Note: the PDK is modified. The flow below ran on ASAP7 with modified .lib files, in which the cells' delays, pin capacitances and power were randomly rescaled. The results are therefore not those of the original ASAP7. The other PDK files (.lef, .gds, wire RC) are unchanged.

File: config.mk
export PLATFORM = asap7
export DESIGN_NAME = bin_to_bcd_seq
export DESIGN_NICKNAME = d
export VERILOG_FILES = /design/src/rtl/bin_to_bcd_seq.sv
export SDC_FILE = /design/constraint.sdc
export NUM_CORES = 1
export LEC_CHECK = 0
export BUFFER_PORTS_ARGS = -buffer_cell BUFx2_ASAP7_75t_R
export CAP_MARGIN = 20
export CELL_PAD_IN_SITES_DETAIL_PLACEMENT = 1
export CELL_PAD_IN_SITES_GLOBAL_PLACEMENT = 1
export CORE_MARGIN = 0.5
export CORE_UTILIZATION = 45
export CORNER = TC
export CTS_BUF_LIST = BUFx2_ASAP7_75t_R BUFx4_ASAP7_75t_R BUFx8_ASAP7_75t_R
export CTS_CLUSTER_SIZE = 12
export DETAILED_ROUTE_END_ITERATION = 7
export GPL_TIMING_DRIVEN = 0
export PLACE_DENSITY = 0.79
export SYNTH_ARGS = -nofsm -noshare
export SYNTH_HDL_FRONTEND = slang
export SYNTH_SLANG_ARGS = --single-unit
export TC_NLDM_LIB_FILES = /design/modified/asap7sc7p5t_AO_RVT_TT_nldm_211120.lib /design/modified/asap7sc7p5t_INVBUF_RVT_TT_nldm_220122.lib /design/modified/asap7sc7p5t_OA_RVT_TT_nldm_211120.lib /design/modified/asap7sc7p5t_SIMPLE_RVT_TT_nldm_211120.lib /design/modified/asap7sc7p5t_SEQ_RVT_TT_nldm_220123.lib
export TNS_END_PERCENT = 5
File: constraint.sdc
# times in ps, capacitances in fF
create_clock -name CLK -period 690 [get_ports CLK]
set_input_delay 207 -clock CLK [delete_from_list [all_inputs] [get_ports CLK]]
set_output_delay 207 -clock CLK [all_outputs]
set_load 1 [all_outputs]
File: src/rtl/bin_to_bcd_seq.sv
// ---------------------------------------------------------------------------
// bin_to_bcd_seq
//   Sequential binary-to-BCD converter (double-dabble), one magnitude bit per
//   clock. It sits after the ALU output selector and feeds the seven-segment
//   digit drivers.
//
// Ports
//   CLK       system clock, rising edge
//   RST       synchronous reset, active-high, priority over everything
//   START     conversion request, only looked at while idle
//   BIN       unsigned magnitude (BITS wide)
//   SIGN_IN   sign flag travelling with BIN
//   BUSY      high from the accepting edge until the return to idle
//   DONE      one-cycle pulse while BCD/SIGN_OUT carry a fresh result
//   BCD       packed result, digit 0 (units) in [3:0]
//   SIGN_OUT  SIGN_IN as captured when the conversion was accepted
// ---------------------------------------------------------------------------

// Per-digit correction: a digit >= 5 gets +3 before the shift, so the
// doubling carries correctly into the next decade. No carry leaves the digit.
module bin_to_bcd_digit (
    input  logic [3:0] din,
    output logic [3:0] dout
);
    always_comb begin
        dout = (din >= 4'd5) ? din + 4'd3 : din;
    end
endmodule

module bin_to_bcd_seq #(
    parameter int BITS   = 16,
    parameter int DIGITS = 5
) (
    input  logic                  CLK,
    input  logic                  RST,
    input  logic                  START,
    input  logic [BITS-1:0]       BIN,
    input  logic                  SIGN_IN,
    output logic                  BUSY,
    output logic                  DONE,
    output logic [4*DIGITS-1:0]   BCD,
    output logic                  SIGN_OUT
);
    localparam int AW = 4*DIGITS;
    localparam int CW = $clog2(BITS+1);

    typedef enum logic [1:0] {IDLE, CONV, FIN} state_t;

    state_t          state;
    logic [BITS-1:0] shreg;      // magnitude bits still to be shifted in
    logic [AW-1:0]   acc;        // BCD accumulator, never visible on BCD
    logic [CW-1:0]   cnt;        // iterations remaining
    logic            sign_hold;

    logic [AW-1:0]   acc_adj;
    logic [AW-1:0]   acc_shift;
    logic            unused_top;

    // Correction is applied to all digits in parallel.
    genvar g;
    generate
        for (g = 0; g < DIGITS; g++) begin : g_dig
            bin_to_bcd_digit u_dig (
                .din  (acc[4*g +: 4]),
                .dout (acc_adj[4*g +: 4])
            );
        end
    endgenerate

    // {acc, shreg} shifted left by one; the MSB of the magnitude enters the
    // units digit. The bit falling off the top digit is always 0 because
    // DIGITS is sized to hold the largest BITS-wide value.
    assign acc_shift  = {acc_adj[AW-2:0], shreg[BITS-1]};
    assign unused_top = acc_adj[AW-1];

    always_ff @(posedge CLK) begin
        if (RST) begin
            state     <= IDLE;
            shreg     <= '0;
            acc       <= '0;
            cnt       <= '0;
            sign_hold <= 1'b0;
            BUSY      <= 1'b0;
            DONE      <= 1'b0;
            BCD       <= '0;
            SIGN_OUT  <= 1'b0;
        end else begin
            case (state)
                IDLE: begin
                    DONE <= 1'b0;
                    if (START) begin
                        shreg     <= BIN;
                        sign_hold <= SIGN_IN;
                        acc       <= '0;
                        cnt       <= CW'(BITS);
                        BUSY      <= 1'b1;
                        state     <= CONV;
                    end
                end
                CONV: begin
                    acc   <= acc_shift;
                    shreg <= shreg << 1;
                    cnt   <= cnt - 1'b1;
                    // Last iteration: publish the post-shift accumulator.
                    if (cnt == CW'(1)) begin
                        BCD      <= acc_shift;
                        SIGN_OUT <= sign_hold;
                        DONE     <= 1'b1;
                        state    <= FIN;
                    end
                end
                FIN: begin
                    // START is ignored here; the next request is taken in IDLE.
                    DONE  <= 1'b0;
                    BUSY  <= 1'b0;
                    state <= IDLE;
                end
                default: begin
                    DONE  <= 1'b0;
                    BUSY  <= 1'b0;
                    state <= IDLE;
                end
            endcase
        end
    end
endmodule

File: asap7_excerpts/config.mk
# Some lines of asap7/config.mk
# The design's config.mk overrides what is set with ?=.
export DONT_USE_CELLS          = *x1p*_ASAP7* *xp*_ASAP7*
export DONT_USE_CELLS          += SDF* ICG*
export MIN_ROUTING_LAYER       ?= M2
export MIN_CLK_ROUTING_LAYER   ?= M4
export MAX_ROUTING_LAYER       ?= M7
File: asap7_excerpts/tech.lef
# Some lines of asap7/lef/asap7_tech_1x_201209.lef
LAYER M1
  TYPE ROUTING ;
  DIRECTION VERTICAL ;
  PITCH 0.036 ;
  WIDTH 0.018 ;
END M1
LAYER M2
  TYPE ROUTING ;
  DIRECTION HORIZONTAL ;
  WIDTH 0.018 ;
  PITCH 0.045 0.036 ;
END M2
LAYER M3
  TYPE ROUTING ;
  DIRECTION VERTICAL ;
  PITCH 0.036 ;
  WIDTH 0.018 ;
END M3
LAYER M4
  TYPE ROUTING ;
  DIRECTION HORIZONTAL ;
  PITCH 0.048 ;
  WIDTH 0.024 ;
END M4
LAYER M5
  TYPE ROUTING ;
  DIRECTION VERTICAL ;
  PITCH 0.048 ;
  WIDTH 0.024 ;
END M5
LAYER M6
  TYPE ROUTING ;
  DIRECTION HORIZONTAL ;
  PITCH 0.064 ;
  WIDTH 0.032 ;
END M6
LAYER M7
  TYPE ROUTING ;
  DIRECTION VERTICAL ;
  PITCH 0.064 ;
  WIDTH 0.032 ;
  TYPE ROUTING ;
  DIRECTION VERTICAL ;
END M7
# Some lines of asap7/lef/asap7sc7p5t_28_R_1x_220121a.lef
SITE asap7sc7p5t
  CLASS CORE ;
  SIZE 0.054 BY 0.270 ;
END asap7sc7p5t
File: asap7_excerpts/setRC.tcl
# Some lines of asap7/setRC.tcl
# kohm/um and fF/um, for estimates until the routed wires are extracted.
set_layer_rc -layer M2 -resistance 4.62311E-02 -capacitance 1.84542E-01
set_layer_rc -layer M3 -resistance 3.63251E-02 -capacitance 1.53955E-01
set_layer_rc -layer M4 -resistance 2.03083E-02 -capacitance 1.89434E-01
set_layer_rc -layer M5 -resistance 1.93005E-02 -capacitance 1.71593E-01
set_layer_rc -layer M6 -resistance 1.18619E-02 -capacitance 1.76146E-01
set_layer_rc -layer M7 -resistance 1.25311E-02 -capacitance 1.47030E-01
set_wire_rc -signal -resistance 3.23151E-02 -capacitance 1.73323E-01
set_wire_rc -clock -resistance 5.13971E-02 -capacitance 1.44549E-01
File: asap7_excerpts/modified/cells.lib
/* modified .lib (not the original values) */
/* An excerpt, not the whole library; the values are the modified ones that the flow read. Cells:
   for some kinds of gate, the type with the most instances after synthesis of the first run. Some
   cells of the worst setup path after synthesis of the first run are included. Some of that path's
   arcs have their delay table, with only the index points near the path's slews and loads. Of an
   arc's conditions, only those that set its delay on the path are kept. Further tables are
   examples, with their first few index points only. Units and nominal conditions, the same in each
   file, are given once. Everything else is left out. */
/* /design/modified/asap7sc7p5t_AO_RVT_TT_nldm_211120.lib (modified) */
library (asap7sc7p5t_AO_RVT_TT_nldm_211120) {
  delay_model : table_lookup;
  capacitive_load_unit (1,ff);
  leakage_power_unit : "1pW";
  time_unit : "1ps";
  voltage_unit : "1V";
  nom_voltage : 0.7;
  lu_table_template (delay_template_7x7_x1) {
    variable_1 : input_net_transition;
    variable_2 : total_output_net_capacitance;
  }
  power_lut_template (power_template_7x7_x1) {
    variable_1 : input_transition_time;
    variable_2 : total_output_net_capacitance;
  }
  cell (AO21x1_ASAP7_75t_R) {
    area : 0.08748;
    leakage_power () {
      value : 259.653;
    }
    pin (Y) {
      direction : output;
      function : "(A1 * A2) + (B)";
      internal_power () {
        related_pin : "B";
        when : "(!A1 * !A2)";
        rise_power (power_template_7x7_x1) {
          index_1 ("5, 10, 20");
          index_2 ("0.72, 1.44, 2.88");
          values ( \
            "0.0707504, 0.0735882, 0.0759115", \
            "0.0678384, 0.0705159, 0.0729246", \
            "0.0649852, 0.0672418, 0.0702814" \
          );
        }
      }
    }
    pin (A1) {
      direction : input;
      capacitance : 0.483742;
      rise_capacitance : 0.483742;
      fall_capacitance : 0.476307;
    }
    pin (A2) {
      direction : input;
      capacitance : 0.495917;
      rise_capacitance : 0.495917;
      fall_capacitance : 0.495561;
    }
    pin (B) {
      direction : input;
      capacitance : 0.496541;
      rise_capacitance : 0.491124;
      fall_capacitance : 0.496541;
    }
  }
  cell (AO32x1_ASAP7_75t_R) {
    area : 0.11664;
    pin (Y) {
      direction : output;
      function : "(A1 * A2 * A3) + (B1 * B2)";
      timing () {
        related_pin : "A2";
        timing_sense : positive_unate;
        timing_type : combinational;
        when : "(A1 * A3 * B1 * !B2)";
        cell_rise (delay_template_7x7_x1) {
          index_1 ("20, 40");
          index_2 ("0.72, 1.44");
          values ( \
            "28.7949, 32.9269", \
            "33.364, 37.5789" \
          );
        }
      }
    }
    pin (A1) {
      direction : input;
      capacitance : 0.437087;
      rise_capacitance : 0.433705;
      fall_capacitance : 0.437087;
    }
    pin (A2) {
      direction : input;
      capacitance : 0.362679;
      rise_capacitance : 0.362679;
      fall_capacitance : 0.359468;
    }
    pin (A3) {
      direction : input;
      capacitance : 0.404834;
      rise_capacitance : 0.404834;
      fall_capacitance : 0.401114;
    }
    pin (B1) {
      direction : input;
      capacitance : 0.385454;
      rise_capacitance : 0.385454;
      fall_capacitance : 0.385442;
    }
    pin (B2) {
      direction : input;
      capacitance : 0.348986;
      rise_capacitance : 0.348986;
      fall_capacitance : 0.344062;
    }
  }
}
/* /design/modified/asap7sc7p5t_INVBUF_RVT_TT_nldm_220122.lib (modified) */
library (asap7sc7p5t_INVBUF_RVT_TT_nldm_211120) {
  lu_table_template (delay_template_7x7_x1) {
    variable_1 : input_net_transition;
    variable_2 : total_output_net_capacitance;
  }
  power_lut_template (power_template_7x7_x1) {
    variable_1 : input_transition_time;
    variable_2 : total_output_net_capacitance;
  }
  cell (BUFx2_ASAP7_75t_R) {
    area : 0.0729;
    leakage_power () {
      value : 283.766;
    }
    pin (Y) {
      direction : output;
      function : "A";
      timing () {
        related_pin : "A";
        timing_sense : positive_unate;
        timing_type : combinational;
        cell_rise (delay_template_7x7_x1) {
          index_1 ("5, 10, 20, 40");
          index_2 ("1.44, 2.88, 5.76");
          values ( \
            "19.71, 23.5689, 30.5227", \
            "21.7789, 25.5568, 32.638", \
            "25.5389, 29.3422, 36.2654", \
            "31.7735, 35.696, 42.6913" \
          );
        }
      }
    }
    pin (A) {
      direction : input;
      capacitance : 0.55565;
      rise_capacitance : 0.55565;
      fall_capacitance : 0.555599;
    }
  }
  cell (BUFx6f_ASAP7_75t_R) {
    area : 0.1458;
    pin (Y) {
      direction : output;
      function : "A";
      timing () {
        related_pin : "A";
        timing_sense : positive_unate;
        timing_type : combinational;
        cell_fall (delay_template_7x7_x1) {
          index_1 ("5, 10");
          index_2 ("2.88, 5.76");
          values ( \
            "18.2342, 20.8199", \
            "20.3387, 22.9266" \
          );
        }
      }
    }
    pin (A) {
      direction : input;
      capacitance : 1.25098;
      rise_capacitance : 1.24976;
      fall_capacitance : 1.25098;
    }
  }
  cell (INVx1_ASAP7_75t_R) {
    area : 0.04374;
    leakage_power () {
      value : 83.3888;
    }
    pin (Y) {
      direction : output;
      function : "!A";
      internal_power () {
        related_pin : "A";
        rise_power (power_template_7x7_x1) {
          index_1 ("5, 10");
          index_2 ("0.72, 1.44, 2.88");
          values ( \
            "0.0851032, 0.0873299, 0.0888342", \
            "0.0813659, 0.0834666, 0.0841099" \
          );
        }
      }
    }
    pin (A) {
      direction : input;
      capacitance : 0.595131;
      rise_capacitance : 0.595131;
      fall_capacitance : 0.594861;
    }
  }
  cell (INVx2_ASAP7_75t_R) {
    area : 0.05832;
    pin (Y) {
      direction : output;
      function : "!A";
      timing () {
        related_pin : "A";
        timing_sense : negative_unate;
        timing_type : combinational;
        cell_rise (delay_template_7x7_x1) {
          index_1 ("10, 20");
          index_2 ("1.44, 2.88, 5.76");
          values ( \
            "8.77611, 11.8586, 17.9572", \
            "11.7349, 15.7084, 22.0273" \
          );
        }
      }
    }
    pin (A) {
      direction : input;
      capacitance : 1.1451;
      rise_capacitance : 1.1451;
      fall_capacitance : 1.14395;
    }
  }
}
/* /design/modified/asap7sc7p5t_OA_RVT_TT_nldm_211120.lib (modified) */
library (asap7sc7p5t_OA_RVT_TT_nldm_211120) {
  lu_table_template (delay_template_7x7_x1) {
    variable_1 : input_net_transition;
    variable_2 : total_output_net_capacitance;
  }
  cell (OA211x2_ASAP7_75t_R) {
    area : 0.11664;
    leakage_power () {
      value : 182.213;
    }
    pin (Y) {
      direction : output;
      function : "(A1 * B * C) + (A2 * B * C)";
      timing () {
        related_pin : "A1";
        timing_sense : positive_unate;
        timing_type : combinational;
        cell_rise (delay_template_7x7_x1) {
          index_1 ("5, 10, 20");
          index_2 ("1.44, 2.88, 5.76");
          values ( \
            "27.8726, 32.3084, 39.7144", \
            "29.3655, 33.8069, 41.2041", \
            "32.6447, 37.07, 44.4454" \
          );
        }
      }
    }
    pin (A1) {
      direction : input;
      capacitance : 0.434402;
      rise_capacitance : 0.429979;
      fall_capacitance : 0.434402;
    }
    pin (A2) {
      direction : input;
      capacitance : 0.460048;
      rise_capacitance : 0.459819;
      fall_capacitance : 0.460048;
    }
    pin (B) {
      direction : input;
      capacitance : 0.350493;
      rise_capacitance : 0.350493;
      fall_capacitance : 0.344919;
    }
    pin (C) {
      direction : input;
      capacitance : 0.359964;
      rise_capacitance : 0.359964;
      fall_capacitance : 0.352312;
    }
  }
}
/* /design/modified/asap7sc7p5t_SIMPLE_RVT_TT_nldm_211120.lib (modified) */
library (asap7sc7p5t_SIMPLE_RVT_TT_nldm_211120) {
  lu_table_template (delay_template_7x7_x1) {
    variable_1 : input_net_transition;
    variable_2 : total_output_net_capacitance;
  }
  cell (AND3x1_ASAP7_75t_R) {
    area : 0.08748;
    leakage_power () {
      value : 197.49;
    }
    pin (Y) {
      direction : output;
      function : "(A * B * C)";
      timing () {
        related_pin : "A";
        timing_sense : positive_unate;
        timing_type : combinational;
        cell_rise (delay_template_7x7_x1) {
          index_1 ("5, 10, 20");
          index_2 ("0.72, 1.44");
          values ( \
            "17.3035, 20.2916", \
            "18.3272, 21.3527", \
            "20.5914, 23.5299" \
          );
        }
      }
    }
    pin (A) {
      direction : input;
      capacitance : 0.454111;
      rise_capacitance : 0.453609;
      fall_capacitance : 0.454111;
    }
    pin (B) {
      direction : input;
      capacitance : 0.425822;
      rise_capacitance : 0.425822;
      fall_capacitance : 0.416648;
    }
    pin (C) {
      direction : input;
      capacitance : 0.425263;
      rise_capacitance : 0.425263;
      fall_capacitance : 0.415243;
    }
  }
  cell (NAND2x1_ASAP7_75t_R) {
    area : 0.08748;
    leakage_power () {
      value : 119.519;
    }
    pin (Y) {
      direction : output;
      function : "(!A) + (!B)";
      timing () {
        related_pin : "A";
        timing_sense : negative_unate;
        timing_type : combinational;
        cell_rise (delay_template_7x7_x1) {
          index_1 ("5, 10");
          index_2 ("0.72, 1.44, 2.88");
          values ( \
            "8.50922, 10.9399, 15.6807", \
            "9.91585, 12.4263, 17.1513" \
          );
        }
      }
    }
    pin (A) {
      direction : input;
      capacitance : 0.980281;
      rise_capacitance : 0.980281;
      fall_capacitance : 0.944431;
    }
    pin (B) {
      direction : input;
      capacitance : 0.980428;
      rise_capacitance : 0.978955;
      fall_capacitance : 0.980428;
    }
  }
  cell (NOR2x1_ASAP7_75t_R) {
    area : 0.08748;
    leakage_power () {
      value : 99.296;
    }
    pin (Y) {
      direction : output;
      function : "(!A * !B)";
      timing () {
        related_pin : "A";
        timing_sense : negative_unate;
        timing_type : combinational;
        cell_rise (delay_template_7x7_x1) {
          index_1 ("5, 10, 20");
          index_2 ("0.72, 1.44, 2.88");
          values ( \
            "9.97086, 12.985, 18.923", \
            "11.5862, 14.6242, 20.593", \
            "14.151, 17.5314, 23.5323" \
          );
        }
      }
    }
    pin (A) {
      direction : input;
      capacitance : 1.01137;
      rise_capacitance : 0.97338;
      fall_capacitance : 1.01137;
    }
    pin (B) {
      direction : input;
      capacitance : 1.02735;
      rise_capacitance : 1.02735;
      fall_capacitance : 1.02486;
    }
  }
  cell (OR3x1_ASAP7_75t_R) {
    area : 0.08748;
    leakage_power () {
      value : 127.435;
    }
    pin (Y) {
      direction : output;
      function : "(A) + (B) + (C)";
      timing () {
        related_pin : "A";
        timing_sense : positive_unate;
        timing_type : combinational;
        cell_rise (delay_template_7x7_x1) {
          index_1 ("5, 10, 20");
          index_2 ("0.72, 1.44");
          values ( \
            "12.6395, 15.5467", \
            "14.2314, 17.1332", \
            "16.9626, 19.8714" \
          );
        }
      }
    }
    pin (A) {
      direction : input;
      capacitance : 0.449547;
      rise_capacitance : 0.449547;
      fall_capacitance : 0.447953;
    }
    pin (B) {
      direction : input;
      capacitance : 0.420327;
      rise_capacitance : 0.411725;
      fall_capacitance : 0.420327;
    }
    pin (C) {
      direction : input;
      capacitance : 0.420544;
      rise_capacitance : 0.411139;
      fall_capacitance : 0.420544;
    }
  }
  cell (XNOR2x2_ASAP7_75t_R) {
    area : 0.16038;
    leakage_power () {
      value : 458.882;
    }
    pin (Y) {
      direction : output;
      function : "(A * B) + (!A * !B)";
      timing () {
        related_pin : "A";
        timing_sense : positive_unate;
        timing_type : combinational;
        when : "B";
        cell_rise (delay_template_7x7_x1) {
          index_1 ("5, 10");
          index_2 ("1.44, 2.88");
          values ( \
            "18.9925, 22.1977", \
            "19.9939, 23.1987" \
          );
        }
      }
    }
    pin (A) {
      direction : input;
      capacitance : 0.748944;
      rise_capacitance : 0.745663;
      fall_capacitance : 0.748944;
    }
    pin (B) {
      direction : input;
      capacitance : 0.724068;
      rise_capacitance : 0.724068;
      fall_capacitance : 0.643543;
    }
  }
}
/* /design/modified/asap7sc7p5t_SEQ_RVT_TT_nldm_220123.lib (modified) */
library (asap7sc7p5t_SEQ_RVT_TT_nldm_220123) {
  lu_table_template (delay_template_7x7) {
    variable_1 : input_net_transition;
    variable_2 : total_output_net_capacitance;
  }
  power_lut_template (passive_power_template_7x1) {
    variable_1 : input_transition_time;
  }
  cell (DFFHQNx1_ASAP7_75t_R) {
    area : 0.2916;
    leakage_power () {
      value : 344.606;
    }
    pin (QN) {
      direction : output;
      function : "IQN";
      timing () {
        related_pin : "CLK";
        timing_sense : non_unate;
        timing_type : rising_edge;
        cell_rise (delay_template_7x7) {
          index_1 ("5, 10");
          index_2 ("0.72, 1.44, 2.88");
          values ( \
            "60.9513, 67.2861, 77.6034", \
            "63.1947, 69.5366, 79.8561" \
          );
        }
      }
    }
    pin (CLK) {
      direction : input;
      capacitance : 0.507968;
      rise_capacitance : 0.50768;
      fall_capacitance : 0.507968;
      internal_power () {
        when : "(!D * !QN)";
        fall_power (passive_power_template_7x1) {
          index_1 ("5, 10");
          values ( \
            "0.4935, 0.490548" \
          );
        }
      }
    }
    pin (D) {
      direction : input;
      capacitance : 0.59794;
      rise_capacitance : 0.59794;
      fall_capacitance : 0.594605;
    }
    ff (IQN,IQNN) {
      clocked_on : "CLK";
      next_state : "!D";
    }
  }
}
Results with the modified .lib:
# Yosys cells after proc, flatten, opt, wreduce, memory -nomap -nowiden
# Cells that the tools add are included.
word_totals:
  ff_bits: 67
  in_bits: 20
  word_cells: 49
classes:
  add_sub_neg: 6
  n_lt_le_gt_ge: 5
  eq_ne: 4
  n_mux: 16
  bitwise_logic: 1
  reduce_logical: 8
op_table:
  columns: ["op", "count"]
  rows:
  - ["one-hot mux 20 bit (2 select lines)", 1]
  - ["one-hot mux 16 bit (2 select lines)", 1]
  - [">= comparator 4 x 3 -> 1 bit (second input constant)", 5]
  - ["2-to-1 mux 20 bit", 1]
  - ["adder 4 x 2 -> 4 bit (second input constant)", 4]
  - ["2-to-1 mux 16 bit", 1]
  - ["2-to-1 mux 4 bit", 4]
  - ["one-hot mux 5 bit (2 select lines)", 1]
  - ["AND reduction 2 bit", 5]
  - ["== test 5 x 1 -> 1 bit (second input constant)", 1]
  - ["2-to-1 mux 5 bit", 1]
  - ["subtractor 5 x 1 -> 5 bit (second input constant)", 1]
  - ["2-to-1 mux 2 bit", 2]
  - ["inequality test 2 bit (second input constant)", 2]
  - ["one-hot mux 2 bit (2 select lines)", 1]
  - ["adder 3 x 2 -> 3 bit (second input constant)", 1]
  - ["2-to-1 mux 3 bit", 1]
  - ["== test 2 x 1 -> 1 bit (second input constant)", 1]
  - ["zero test 2 bit", 1]
  - ["one-hot mux 1 bit (2 select lines)", 1]
  - ["nonzero test 2 bit", 1]
  - ["OR reduction 2 bit", 1]
  - ["2-to-1 mux 1 bit", 1]
  - ["inverter 1 bit", 1]

# Logic depth before layout (Yosys ltp)
# Gate-level depths: netlist of the first run.
depth:
  depth_word: 3
  depth_mapped: 6
  ltp_nobuf: 4

# Modules after synthesis
# From an unflattened synthesis of the first run, not the netlist that was laid out.
hier_totals:
  cells_unflattened: 440
  area_unflattened_um2: 55.346
by_module_without_submodules:
  columns: ["module", "n_inst", "cells_per_inst", "area_per_inst_um2", "seq_area_each_um2"]
  rows:
  - ["bin_to_bcd_seq", 1, 375, 48.930, 19.537]
  - ["bin_to_bcd_digit", 5, 13, 1.283, 0.000]

# Least setup slack after synthesis of the first run
# OpenSTA, ideal clock, no wires.
synth_timing:
  path_type: "input port to flip-flop"
  startpoint: "input RST"
  endpoint: "register acc[18]"
  setup_time_ps: 20.5
  arrival_time_ps: 345.2
  required_time_ps: 669.5
  slack_ps: 324.3
  path_stages: 6
  path_buffers: 4
  path_cell_list: "BUFx6f INVx2 BUFx2 BUFx3 AO32x1 BUFx3"
synth_lines:
  columns: ["item", "line_no", "rtl"]
  rows:
  - ["start: declaration", "35", "input logic RST,"]
  - ["end signal: assignment", "101", "acc <= acc_shift;"]
  - ["end: declaration", "51", "logic [AW-1:0] acc;"]
# No word-level cell between the ends.

# Worst setup path in the final report of the first run
layout_timing:
  startpoint: "register BCD[16]"
  endpoint: "output BCD[16]"
layout_lines:
  columns: ["item", "line_no", "rtl"]
  rows:
  - ["start: declaration", "41", "output logic [4*DIGITS-1:0] BCD,"]
  - ["start signal: assignment", "106", "BCD <= acc_shift;"]
# No word-level cell between the ends.

# Use of the excerpt's cells after synthesis of the first run
synth_cells_by_type:
  columns: ["lib_cell", "count", "area_um2"]
  rows:
  - ["DFFHQNx1", 67, 19.537]
  - ["INVx1", 57, 2.493]
  - ["AO21x1", 34, 2.974]
  - ["BUFx2", 24, 1.750]
  - ["AO32x1", 20, 2.333]
  - ["OA211x2", 20, 2.333]
  - ["BUFx6f", 19, 2.770]
  - ["NAND2x1", 14, 1.225]
  - ["AND3x1", 12, 1.050]
  - ["NOR2x1", 11, 0.962]
  - ["XNOR2x2", 4, 0.642]
  - ["OR3x1", 4, 0.350]
  - ["INVx2", 2, 0.117]
  - ["other types (17)", 100, 12.131]
  - ["all cells", 388, 50.666]

# Slew, load and delay along the worst setup path after synthesis of the first run
# OpenSTA, ideal clock, no wires.
synth_launch:
  path_type: "input port to flip-flop"
  port_arrival_ps: 207.0
synth_path_arcs:
  columns: ["lib_cell", "pins", "edge_in_out", "input_slew_ps", "fanout", "load_cap_fF", "cell_delay_ps"]
  rows:
  - ["BUFx6f", "A->Y", "fall->fall", 0.0, 7, 5.22, 18.2]
  - ["INVx2", "A->Y", "fall->rise", 12.2, 4, 2.09, 10.9]
  - ["BUFx2", "A->Y", "rise->rise", 13.0, 10, 3.96, 29.3]
  - ["BUFx3", "A->Y", "rise->rise", 24.5, 10, 4.91, 31.0]
  - ["AO32x1", "A2->Y", "rise->rise", 21.7, 1, 0.65, 28.8]
  - ["BUFx3", "A->Y", "rise->rise", 15.0, 1, 0.60, 19.9]
synth_path_end:
  arrival_time_ps: 345.2
  required_time_ps: 669.5
  slack_ps: 324.3

Results with the modified .lib:
==> results of run 1 <==
-- stage by stage --
step | util [%] | area, sq um
floorplan | - | 50.7
global placement | 50.4 | 55.9
detailed placement | 50.4 | 55.9
CTS | 51.4 | 57.0
global route | 51.4 | 57.0
finish | 51.4 | 57.0
-- path summary, 6_finish.rpt --
kind	startpoint	endpoint	cells past startpoint	slack, ps
max	BCD[16]	BCD[16]	2	286
min	shreg[14]	shreg[14]	1	72
max reg2reg	cnt[0]	BCD[19]	6	411
min reg2reg	shreg[14]	shreg[14]	1	72
-- metal layers --
layer | up-vias | wire length, um | global-route usage (%)
M1 | 1427 | - | -
M5 | 0 | 37 | 3.88
M6 | 0 | 0 | 0
M4 | 46 | 58 | 2.22
M7 | - | 0 | 0
M3 | 151 | 502 | 18.8
M2 | 1959 | 413 | 22.0
-- logic make-up after synthesis --
group / after synthesis
compound gates: 139
buf+inv: 120
flops: 67
simple gates: 58
xor+xnor: 4
-- sequential cells by signal, summed over array words and instances, names as in the netlist, 2 cells and up --
| register | flops |
|---|---|
| state | 2 |
| cnt | 5 |
| shreg | 16 |
| acc | 20 |
| BCD | 20 |
-- cell usage after synthesis --
master / instances
AND2x2: 9
AND3x1: 12
AND4x1: 1
AND5x2: 1
AO21x1: 34
AO221x1: 11
AO22x1: 14
AO32x1: 20
AOI211x1: 6
AOI21x1: 14
BUFx2: 24
BUFx3: 15
BUFx4f: 1
BUFx6f: 19
DFFHQNx1: 67
INVx1: 57
INVx2: 2
INVx3: 2
NAND2x1: 14
NOR2x1: 11
NOR3x1: 3
OA211x2: 20
OA21x2: 7
OA22x2: 1
OAI21x1: 4
OAI22x1: 8
OR2x2: 2
OR3x1: 4
OR4x1: 1
XNOR2x2: 4
-- power breakdown --
group | leakage (nW) | internal (W) | switching, W
clock network | 2.02 | 0.0000125 | 0.0000416
registers | 22.3 | 0.000107 | 0.00000519
logic | 73.4 | 0.0000164 | 0.0000232
total | 97.7 | 0.000136 | 0.0000700
-- final cells by class --
class	count	area, sq um
Clock inverter	5	0.306
Sequential cell	67	19.5
Multi-Input combinational cell	201	22.4
Timing Repair Buffer	41	2.99
Fill cell	770	53.8
Buffer	59	5.95
Inverter	61	2.76
Tap cell	78	2.27
Clock buffer	11	0.802
==> summary.txt, run 1 <==
Route
  • Residual DRC: 0
  • Routed Wire Length: 1010 um
  • First-pass DRT Iterations: 4
  • Drt initial violations: 143
  • Via/cell ratio: a little under 7
  • DRT antenna net count: 0
  • Via count: 3583
  • Wire length per cell: 1.93 um

Logic synthesis
  • Post-synthesis compound-gate area fraction: 32.1%
  • Synthesized flop and latch total: 67
  • Syn. warnings: 1
  • Syn Area/Cell: 0.131 sq um
  • Largest cells by area after synthesis: DFFHQNx1 (39%), AO21x1 (5.9%), BUFx6f (5.5%)
  • Xor/xnor share of the synthesized area: 1.27%
  • Yosys cell types: 30
  • Area share of fa/ha/maj cells after synthesis: 0%
  • Top-area cell type share of the netlist area: 38.6%
  • Largest family of logic cells by synthesized area: compound AO/OA/AOI/OAI gates
  • Simple-gate portion of the synthesized area: 10.9%
  • Post-synthesis instance total: between 300 and 400
  • Dominant cell type by area after synthesis: DFFHQNx1
  • Net Count, Synth: just over 400
  • Sequential fraction of the synthesis area: 38.6%
  • Mapped cell area: 50.7 sq um

Critical path
  • Setup CP Type: flip-flop to output port
  • Max stage delay on crit path: 83 ps
  • Worst Path Buf+Inv: 2
  • Crit path DAT: 197 ps
  • Slowest CP cell: DFFHQNx1
  • Critical path peak fanout: 2
  • Largest delay share family, worst path: flip-flops
  • Data required time at the worst endpoint: 483 ps
  • Crit path capture type: output port
  • Critical path startpoint category: flip-flop
  • Critical Path, Cell by Cell: INVx1 > BUFx2

Clock network
  • Num Clock Sinks: 67
  • Clock Path Buffers: 2
  • CTS clock-pin slew for the worst setup and hold paths: approximately 39 ps
  • H-tree depth: 3
  • Clock Latency Late Sink: 76 ps
  • Num CTS Buffers: 9
  • Hold_buf cts: 0
  • CTS tree: done
  • Setup bufs post-CTS: 0
  • CTS root buffer: BUFx2
  • Post-CTS Resized: 0

Placement
  • Worst Setup Slack post-DPL: 284 ps
  • Placed Instances: a little over 500
  • DP HPWL: 752 um
  • GPL Wtd Cong: 0.526
  • PortBufs: 41

Cells and area
  • # diodes: 0
  • Post-Layout Cell Count: between 500 and 600
  • Fin nets: between 400 and 500
  • Ratio of cells with drive above 1 in the final layout: 36.9%
  • Leading cell type in the layout, fill and taps excluded: BUFx2
  • P&R area growth vs syn: 12.6%
  • Most frequent cells in the layout: BUFx2 (76), DFFHQNx1 (67), INVx1 (57), AO21x1 (34)

Floorplan
  • IO Pins: 43
  • Row count: 39
  • Die area: 135 sq um
  • Die Ht: 11.6 um
  • Core Region: 111 sq um
  • Die X: ~12 um
  • Initial Util: ~46%

Outcome
  • Status: finished clean

STA
  • Post-route setup TNS: 0 ps
  • Worst rel slew slack: 75.1%
  • Worst Skew: ~6.3 ps
  • Final setup vio count: 0
  • Slew Viols, Final: 0
  • Setup ws final: 286 ps
  • Max frequency: 2.48 GHz
  • Fin Hold WS: 72.5 ps
  • Final min period: 404 ps
  • Final period utilization: 58.5%
  • RSZ-0062 raised after global routing: no
  • Worst-Margin Slew: 79.5 ps
  • Final hold vios: 0

Global route
  • First-pass GRT wire length: 1630 um
  • Tot GR Track Use: 9.56%
  • Pin count of the biggest net entering global routing: 11
  • Number of global-route vias before repair: 3472
  • Remaining Overflow, GRT: 0

Pwr
  • Overall power: 0.000206 W
  • Power Dens Cells: 3610 nW/um^2
  • LEAKAGE: 97.7 nW
  • Maximum VDD drop: 1.65 mV

Run
  • Maxcap violations: 0

Min path
  • Hold Path Class: flip-flop to flip-flop
(Power assumes the default switching activity.)
==> inputs of run 2 (changes only) <==
ABC_AREA = 1   (was not set)
PLACE_DENSITY = 0.78   (was 0.79)
clock period = 390 ps   (was 690 ps; I/O delays follow)
Results with the modified .lib:
==> summary.txt, run 2 <==
Outcome
  • Status: finished clean (unchanged)

Logic synthesis
  • Syn. warnings: 1 (unchanged)
  • Net Count, Synth: 400 (was 408)
  • Sequential fraction of the synthesis area: 38.3% (was 38.6%)
  • Yosys cell types: 26 (was 30)
  • Largest cells by area after synthesis: DFFHQNx1 (38%), NAND2x1 (9.1%), OAI21x1 (8.5%) (was DFFHQNx1 (39%), AO21x1 (5.9%), BUFx6f (5.5%))
  • Mapped cell area: 51.0 sq um (was 50.7 sq um)
  • Post-synthesis instance total: 380 (was 388)
  • Post-synth top cells: DFFHQNx1 (67), NAND2x1 (53), INVx1 (39) (was DFFHQNx1 (67), INVx1 (57), AO21x1 (34))
  • Asr flop ratio synth: 0% (unchanged)
  • Synthesized flop and latch total: 67 (unchanged)
  • Syn Area/Cell: 0.134 sq um (was 0.131 sq um)
  • Ys flop type: DFFHQNx1 (unchanged)
  • Most frequent cell after synthesis: DFFHQNx1 (unchanged)
  • Top-area cell type share of the netlist area: 38.3% (was 38.6%)
  • Dominant cell type by area after synthesis: DFFHQNx1 (unchanged)

Critical path
  • Setup CP Type: flip-flop to output port (unchanged)
  • R2R Path Start: state[0] (was cnt[0])
  • Crit path DAT: 198 ps (was 197 ps)
  • Reg2reg path depth: 6 (unchanged)
  • Crit path capture type: output port (unchanged)
  • Data required time at the worst endpoint: 273 ps (was 483 ps)
  • Critical path peak fanout: 2 (unchanged)
  • Reg2reg setup slack: 104 ps (was 411 ps)
  • Critical path startpoint category: flip-flop (unchanged)
  • Reg2reg end: acc[17] (was BCD[19])

Global route
  • Tot GR Track Use: 9.22% (was 9.56%)
  • Number of global-route vias before repair: 3275 (was 3472)
  • Remaining Overflow, GRT: 0 (unchanged)
  • Pin count of the biggest net entering global routing: 11 (unchanged)
  • First-pass GRT wire length: 1570 um (was 1630 um)

Clock network
  • H-tree depth: 3 (unchanged)
  • Num CTS Buffers: 9 (unchanged)
  • CTS clock-pin slew for the worst setup and hold paths: 40 ps (was 39 ps)
  • Post-CTS Resized: 0 (unchanged)
  • Clock Latency Late Sink: 76 ps (about the same)
  • CTS tree: done (unchanged)
  • Num Clock Sinks: 67 (unchanged)
  • Setup bufs post-CTS: 0 (unchanged)
  • Clock Path Buffers: 2 (unchanged)
  • CTS root buffer: BUFx2 (unchanged)
  • Hold_buf cts: 0 (unchanged)

Floorplan
  • Initial Util: 45.7% (about the same)
  • IO Pins: 43 (unchanged)
  • Die area: 136 sq um (was 135 sq um)
  • Die Ht: 11.6 um (about the same)
  • Die X: 11.6 um (about the same)
  • Row count: 39 (unchanged)
  • Core Region: 111 sq um (about the same)

Route
  • DRT antenna net count: 0 (unchanged)
  • Wire length per cell: 1.84 um (was 1.93 um)
  • Drt initial violations: 80 (was 143)
  • Via/cell ratio: 6.57 (was 6.85)
  • First-pass DRT Iterations: 4 (unchanged)
  • Via count: 3384 (was 3583)
  • Routed Wire Length: 948 um (was 1010 um)
  • Residual DRC: 0 (unchanged)

Min path
  • HP Start: SIGN_IN (was shreg[14])
  • Worst Hold End: sign_hold (was shreg[14])
  • Hold Path Class: input port to flip-flop (was flip-flop to flip-flop)
  • Hold depth: 2 (was 1)

STA
  • Slew Viols, Final: 0 (unchanged)
  • Worst-Margin Slew: 91.1 ps (was 79.5 ps)
  • Worst rel slew slack: 71.5% (was 75.1%)
  • Worst Skew: 6.76 ps (was 6.26 ps)
  • Final min period: 315 ps
  • Final period utilization: 80.7%
  • Final hold vios: 0 (unchanged)
  • Max frequency: 3.18 GHz
  • Final setup vio count: 0 (unchanged)
  • RSZ-0062 raised after global routing: no (unchanged)
  • Post-route setup TNS: 0 ps (unchanged)

Placement
  • PortBufs: 41 (unchanged)
  • DP HPWL: 699 um (was 752 um)
  • GPL Wtd Cong: 0.526 (about the same)

Cells and area
  • P&R area growth vs syn: 12.5% (was 12.6%)
  • Sequential Area: 19.5 sq um (unchanged)
  • Biggest regs: BCD x20, acc x20, shreg x16 (unchanged)
  • Leading cell type in the layout, fill and taps excluded: DFFHQNx1 (was BUFx2)
  • Ratio of cells with drive above 1 in the final layout: 30.2% (was 36.9%)
  • Fin nets: 452 (was 460)
  • Area taken by multi-input logic gates: 27.2 sq um (was 22.4 sq um)
  • Filler cells: 768 (was 770)
  • # diodes: 0 (unchanged)
  • Most frequent cells in the layout: DFFHQNx1 (67), BUFx2 (60), NAND2x1 (53), INVx1 (39), OAI21x1 (37) (was BUFx2 (76), DFFHQNx1 (67), INVx1 (57), AO21x1 (34))

Pwr
  • Maximum VDD drop: 1.99 mV (was 1.65 mV)
  • Power Dens Cells: 6010 nW/um^2 (was 3610 nW/um^2)
  • Overall power: 0.000345 W (was 0.000206 W)
  • LEAKAGE: 86.9 nW (was 97.7 nW)

Run
  • Maxcap violations: 0 (unchanged)
## run 2: area by class of cell
cell class | count | share of cell area [%]
Clock buffer | 11 | 1.40
Tap cell | 78 | 3.97
Buffer | 21 | 3.81
Inverter | 44 | 3.53
Multi-Input combinational cell | 248 | 47.5
Timing Repair Buffer | 41 | 5.21
Sequential cell | 67 | 34.1
Clock inverter | 5 | 0.534
## run 2: worst max path at each step
stage | cells past startpoint | startpoint | to
3_3_place_gp | 5 | START | acc[15]
3_5_place_dp | 5 | START | acc[16]
6_report | 2 | BCD[15] | BCD[15]
4_1_cts | 2 | BCD[19] | BCD[19]
2_1_floorplan | 7 | RST | acc[10]
5_1_grt | 2 | BCD[19] | BCD[19]
## run 2: cell families after synthesis
group	count (synthesis)	share of synthesized area, %
AND/OR/NAND/NOR	136	24.4
AO/OA/AOI/OAI	98	24.6
flip-flops	67	38.3
buffers and inverters	65	8.26
XOR/XNOR	14	4.40
## run 2: routing by layer
| layer | vias up | GRT usage [%] | wire length [um] |
|---|---|---|---|
| M7 | - | 0 | 0 |
| M6 | 0 | 0 | 0 |
| M5 | 0 | 3.45 | 28 |
| M4 | 45 | 2.19 | 45 |
| M3 | 120 | 17.3 | 457 |
| M2 | 1856 | 22.3 | 416 |
| M1 | 1363 | - | - |
## run 2: stage by stage
| step | util (%) | setup WS, ps | hold slack [ps] | instances | cell area [sq um] |
|---|---|---|---|---|---|
| after detailed placement | 50.5 | 102 | 70.7 | 499 | 56.2 |
| after global placement | 50.5 | 103 | 71.1 | 499 | 56.2 |
| after global routing | 51.5 | 59.7 | 47.5 | 515 | 57.4 |
| after floorplan | - | 121 | 69.1 | 380 | 51.0 |
| after CTS | 51.5 | 71.9 | 53.1 | 515 | 57.4 |
| final | 51.5 | 75.3 | 55.3 | 515 | 57.4 |
## run 2: power by group
part	internal, W	switching (W)
sequential	0.000185	0.00000763
combinational	0.0000203	0.0000349
clock	0.0000222	0.0000744
## run 2: critical path, cell delays in order, from the launching register on
cell	delay (ps)
DFFHQNx1	72
INVx1	22
BUFx2	28
==> inputs of run 3 (changes only) <==
CORE_UTILIZATION = 44   (was 45)
PLACE_DENSITY = 0.8   (was 0.78)
clock period = 270 ps   (was 390 ps; I/O delays follow)
Results with the modified .lib:
==> summary.txt, run 3 (synthesis results as in run 2) <==
Floorplan
  • Row count: 39 (unchanged)
  • Die Ht: 11.8 um (was 11.6 um)
  • Die area: 138 sq um (was 136 sq um)
  • Initial Util: 45.3% (was 45.7%)
  • IO Pins: 43 (unchanged)
  • Die X: 11.8 um (was 11.6 um)
  • Core Region: 113 sq um (was 111 sq um)

Global route
  • Remaining Overflow, GRT: 0 (unchanged)
  • Number of global-route vias before repair: 3295 (was 3275)
  • First-pass GRT wire length: 1490 um (was 1570 um)
  • Pin count of the biggest net entering global routing: 11 (unchanged)
  • Tot GR Track Use: 8.61% (was 9.22%)

STA
  • Final setup vio count: 0 (unchanged)
  • Worst rel slew slack: 75.6% (was 71.5%)
  • Worst Skew: 4.38 ps (was 6.76 ps)
  • Worst-Margin Slew: 78.1 ps (was 91.1 ps)
  • Slew Viols, Final: 0 (unchanged)
  • Max frequency: approximately 3.7 GHz
  • RSZ-0062 raised after global routing: yes (was no)
  • Final period utilization: 99.0%
  • Final hold vios: 0 (unchanged)
  • Post-route setup TNS: 0 ps (unchanged)
  • Setup ws final: 2.75 ps (was 75.3 ps)
  • Final min period: 267 ps

Critical path
  • Crit path DAT: 186 ps (was 198 ps)
  • Reg2reg path depth: 6 (unchanged)
  • Crit path capture type: output port (unchanged)
  • Data required time at the worst endpoint: 189 ps (was 273 ps)
  • Critical path peak fanout: 2 (unchanged)
  • Critical path startpoint category: flip-flop (unchanged)
  • Setup CP Type: flip-flop to output port (unchanged)

Clock network
  • CTS root buffer: BUFx4 (was BUFx2)
  • Num CTS Buffers: 9 (unchanged)
  • CTS clock-pin slew for the worst setup and hold paths: 26 ps (was 40 ps)
  • H-tree depth: 3 (unchanged)
  • Clock Latency Late Sink: 73 ps (was 76 ps)
  • Clock Path Buffers: 2 (unchanged)
  • CTS tree: done (unchanged)
  • Hold_buf cts: 0 (unchanged)
  • Num Clock Sinks: 67 (unchanged)

Cells and area
  • Leading cell type in the layout, fill and taps excluded: DFFHQNx1 (unchanged)
  • Post-Layout Cell Count: 527 (was 515)
  • Filler cells: 775 (was 768)
  • Biggest regs: BCD x20, acc x20, shreg x16 (unchanged)
  • Most frequent cells in the layout: DFFHQNx1 (66), NAND2x1 (53), BUFx3 (41), INVx1 (38), OAI21x1 (37) (was DFFHQNx1 (67), BUFx2 (60), NAND2x1 (53), INVx1 (39), OAI21x1 (37))
  • Ratio of cells with drive above 1 in the final layout: 32.5% (was 30.2%)
  • Post-route cell area: 59.0 sq um (was 57.4 sq um)
  • Fin nets: 464 (was 452)
  • # diodes: 0 (unchanged)
  • P&R area growth vs syn: 15.8% (was 12.5%)

Pwr
  • Clk network pwr share: 30.4% (was 28.0%)
  • Switch Pwr: 0.000169 W (was 0.000117 W)
  • Power Dens Cells: 8800 nW/um^2 (was 6010 nW/um^2)
  • LEAKAGE: 95.9 nW (was 86.9 nW)
  • Maximum VDD drop: 3.34 mV (was 1.99 mV)
  • Combinational Power Share: 16.0% (about the same)
  • Sw Share: 32.5% (was 33.9%)
  • Cell internal pwr: 0.000351 W (was 0.000228 W)
  • Sequential Power Share: 53.7% (was 55.9%)

Placement
  • Worst Setup Slack post-DPL: -7.32 ps (was 102 ps)
  • DP HPWL: 681 um (was 699 um)
  • Area after DPL: 56.2 sq um (unchanged)
  • PortBufs: 41 (unchanged)
  • Placed Instances: 499 (unchanged)
  • GPL Wtd Cong: 0.521 (was 0.526)

Route
  • First-pass DRT Iterations: 2 (was 4)
  • Drt initial violations: 67 (was 80)
  • Residual DRC: 0 (unchanged)
  • Via/cell ratio: 6.39 (was 6.57)
  • DRT antenna net count: 0 (unchanged)
  • Wire length per cell: 1.75 um (was 1.84 um)
  • Via count: 3366 (was 3384)
  • Routed Wire Length: 922 um (was 948 um)

Min path
  • Hold depth: 2 (unchanged)
  • Hold Path Class: input port to flip-flop (unchanged)

Run
  • Maxcap violations: 0 (unchanged)

Outcome
  • Status: finished clean (unchanged)
run 3: cell types whose count changed in the layout (fill, tap and decap cells not counted):
cell	change
BUFx2	-31
BUFx3	+34
BUFx4	+9
DFFHQNx1	-1
DFFHQNx2	+1
INVx1	-1
INVx2	+1
run 3: worst paths after layout:
path	start	endpoint	slack, ps
worst min-delay path	SIGN_IN	sign_hold	28
worst max register to register	state[0]	acc[9]	8
worst max-delay path	BCD[14]	BCD[14]	3
worst min register to register	BCD[12]	BCD[12]	71
run 3: routing by layer:
layer	wire length, um	global-route usage [%]
M2	400	19.9
M3	454	17.2
M4	37	1.82
M5	31	3.17
M6	0	0
M7	0	0
run 3: what timing repair did:
action / 4_1_cts / 5_1_grt
pin swaps: 0 / 1
setup buffers: 0 / 12
setup endpoints to repair: 28 / 31
gates resized for setup: 18 / 6
run 3: per-stage QoR:
step / util, % / total power, W / hold slack [ps]
floorplan: - / 0.000351 / 69.1
global placement: 50.0 / 0.000369 / 71.1
detailed placement: 50.0 / 0.000370 / 71.1
CTS: 51.4 / 0.000520 / 25.7
global route: 52.4 / 0.000538 / 23.0
finish: 52.4 / 0.000519 / 27.6
run 3: area by class of cell:
type | count | area, sq um | share of cell area (%)
Buffer | 21 | 2.19 | 3.71
Clock buffer | 11 | 1.06 | 1.80
Clock inverter | 5 | 0.306 | 0.519
Inverter | 44 | 2.04 | 3.46
Multi-Input combinational cell | 248 | 27.2 | 46.1
Sequential cell | 67 | 19.6 | 33.1
Tap cell | 78 | 2.27 | 3.85
Timing Repair Buffer | 53 | 4.36 | 7.39
run 3: worst max-delay path: stages (launching register included):
cell and delay (ps):
DFFHQNx1 76, INVx1 15, BUFx3 22
run 3: power by group through the flow:
stage / combinational (W) / clock (W) / sequential, W
after floorplan: 0.0000634 / 0 / 0.000288
after global placement: 0.0000790 / 0 / 0.000290
after detailed placement: 0.0000798 / 0 / 0.000290
after CTS: 0.0000809 / 0.000160 / 0.000279
after global routing: 0.0000881 / 0.000170 / 0.000280
final: 0.0000829 / 0.000158 / 0.000279
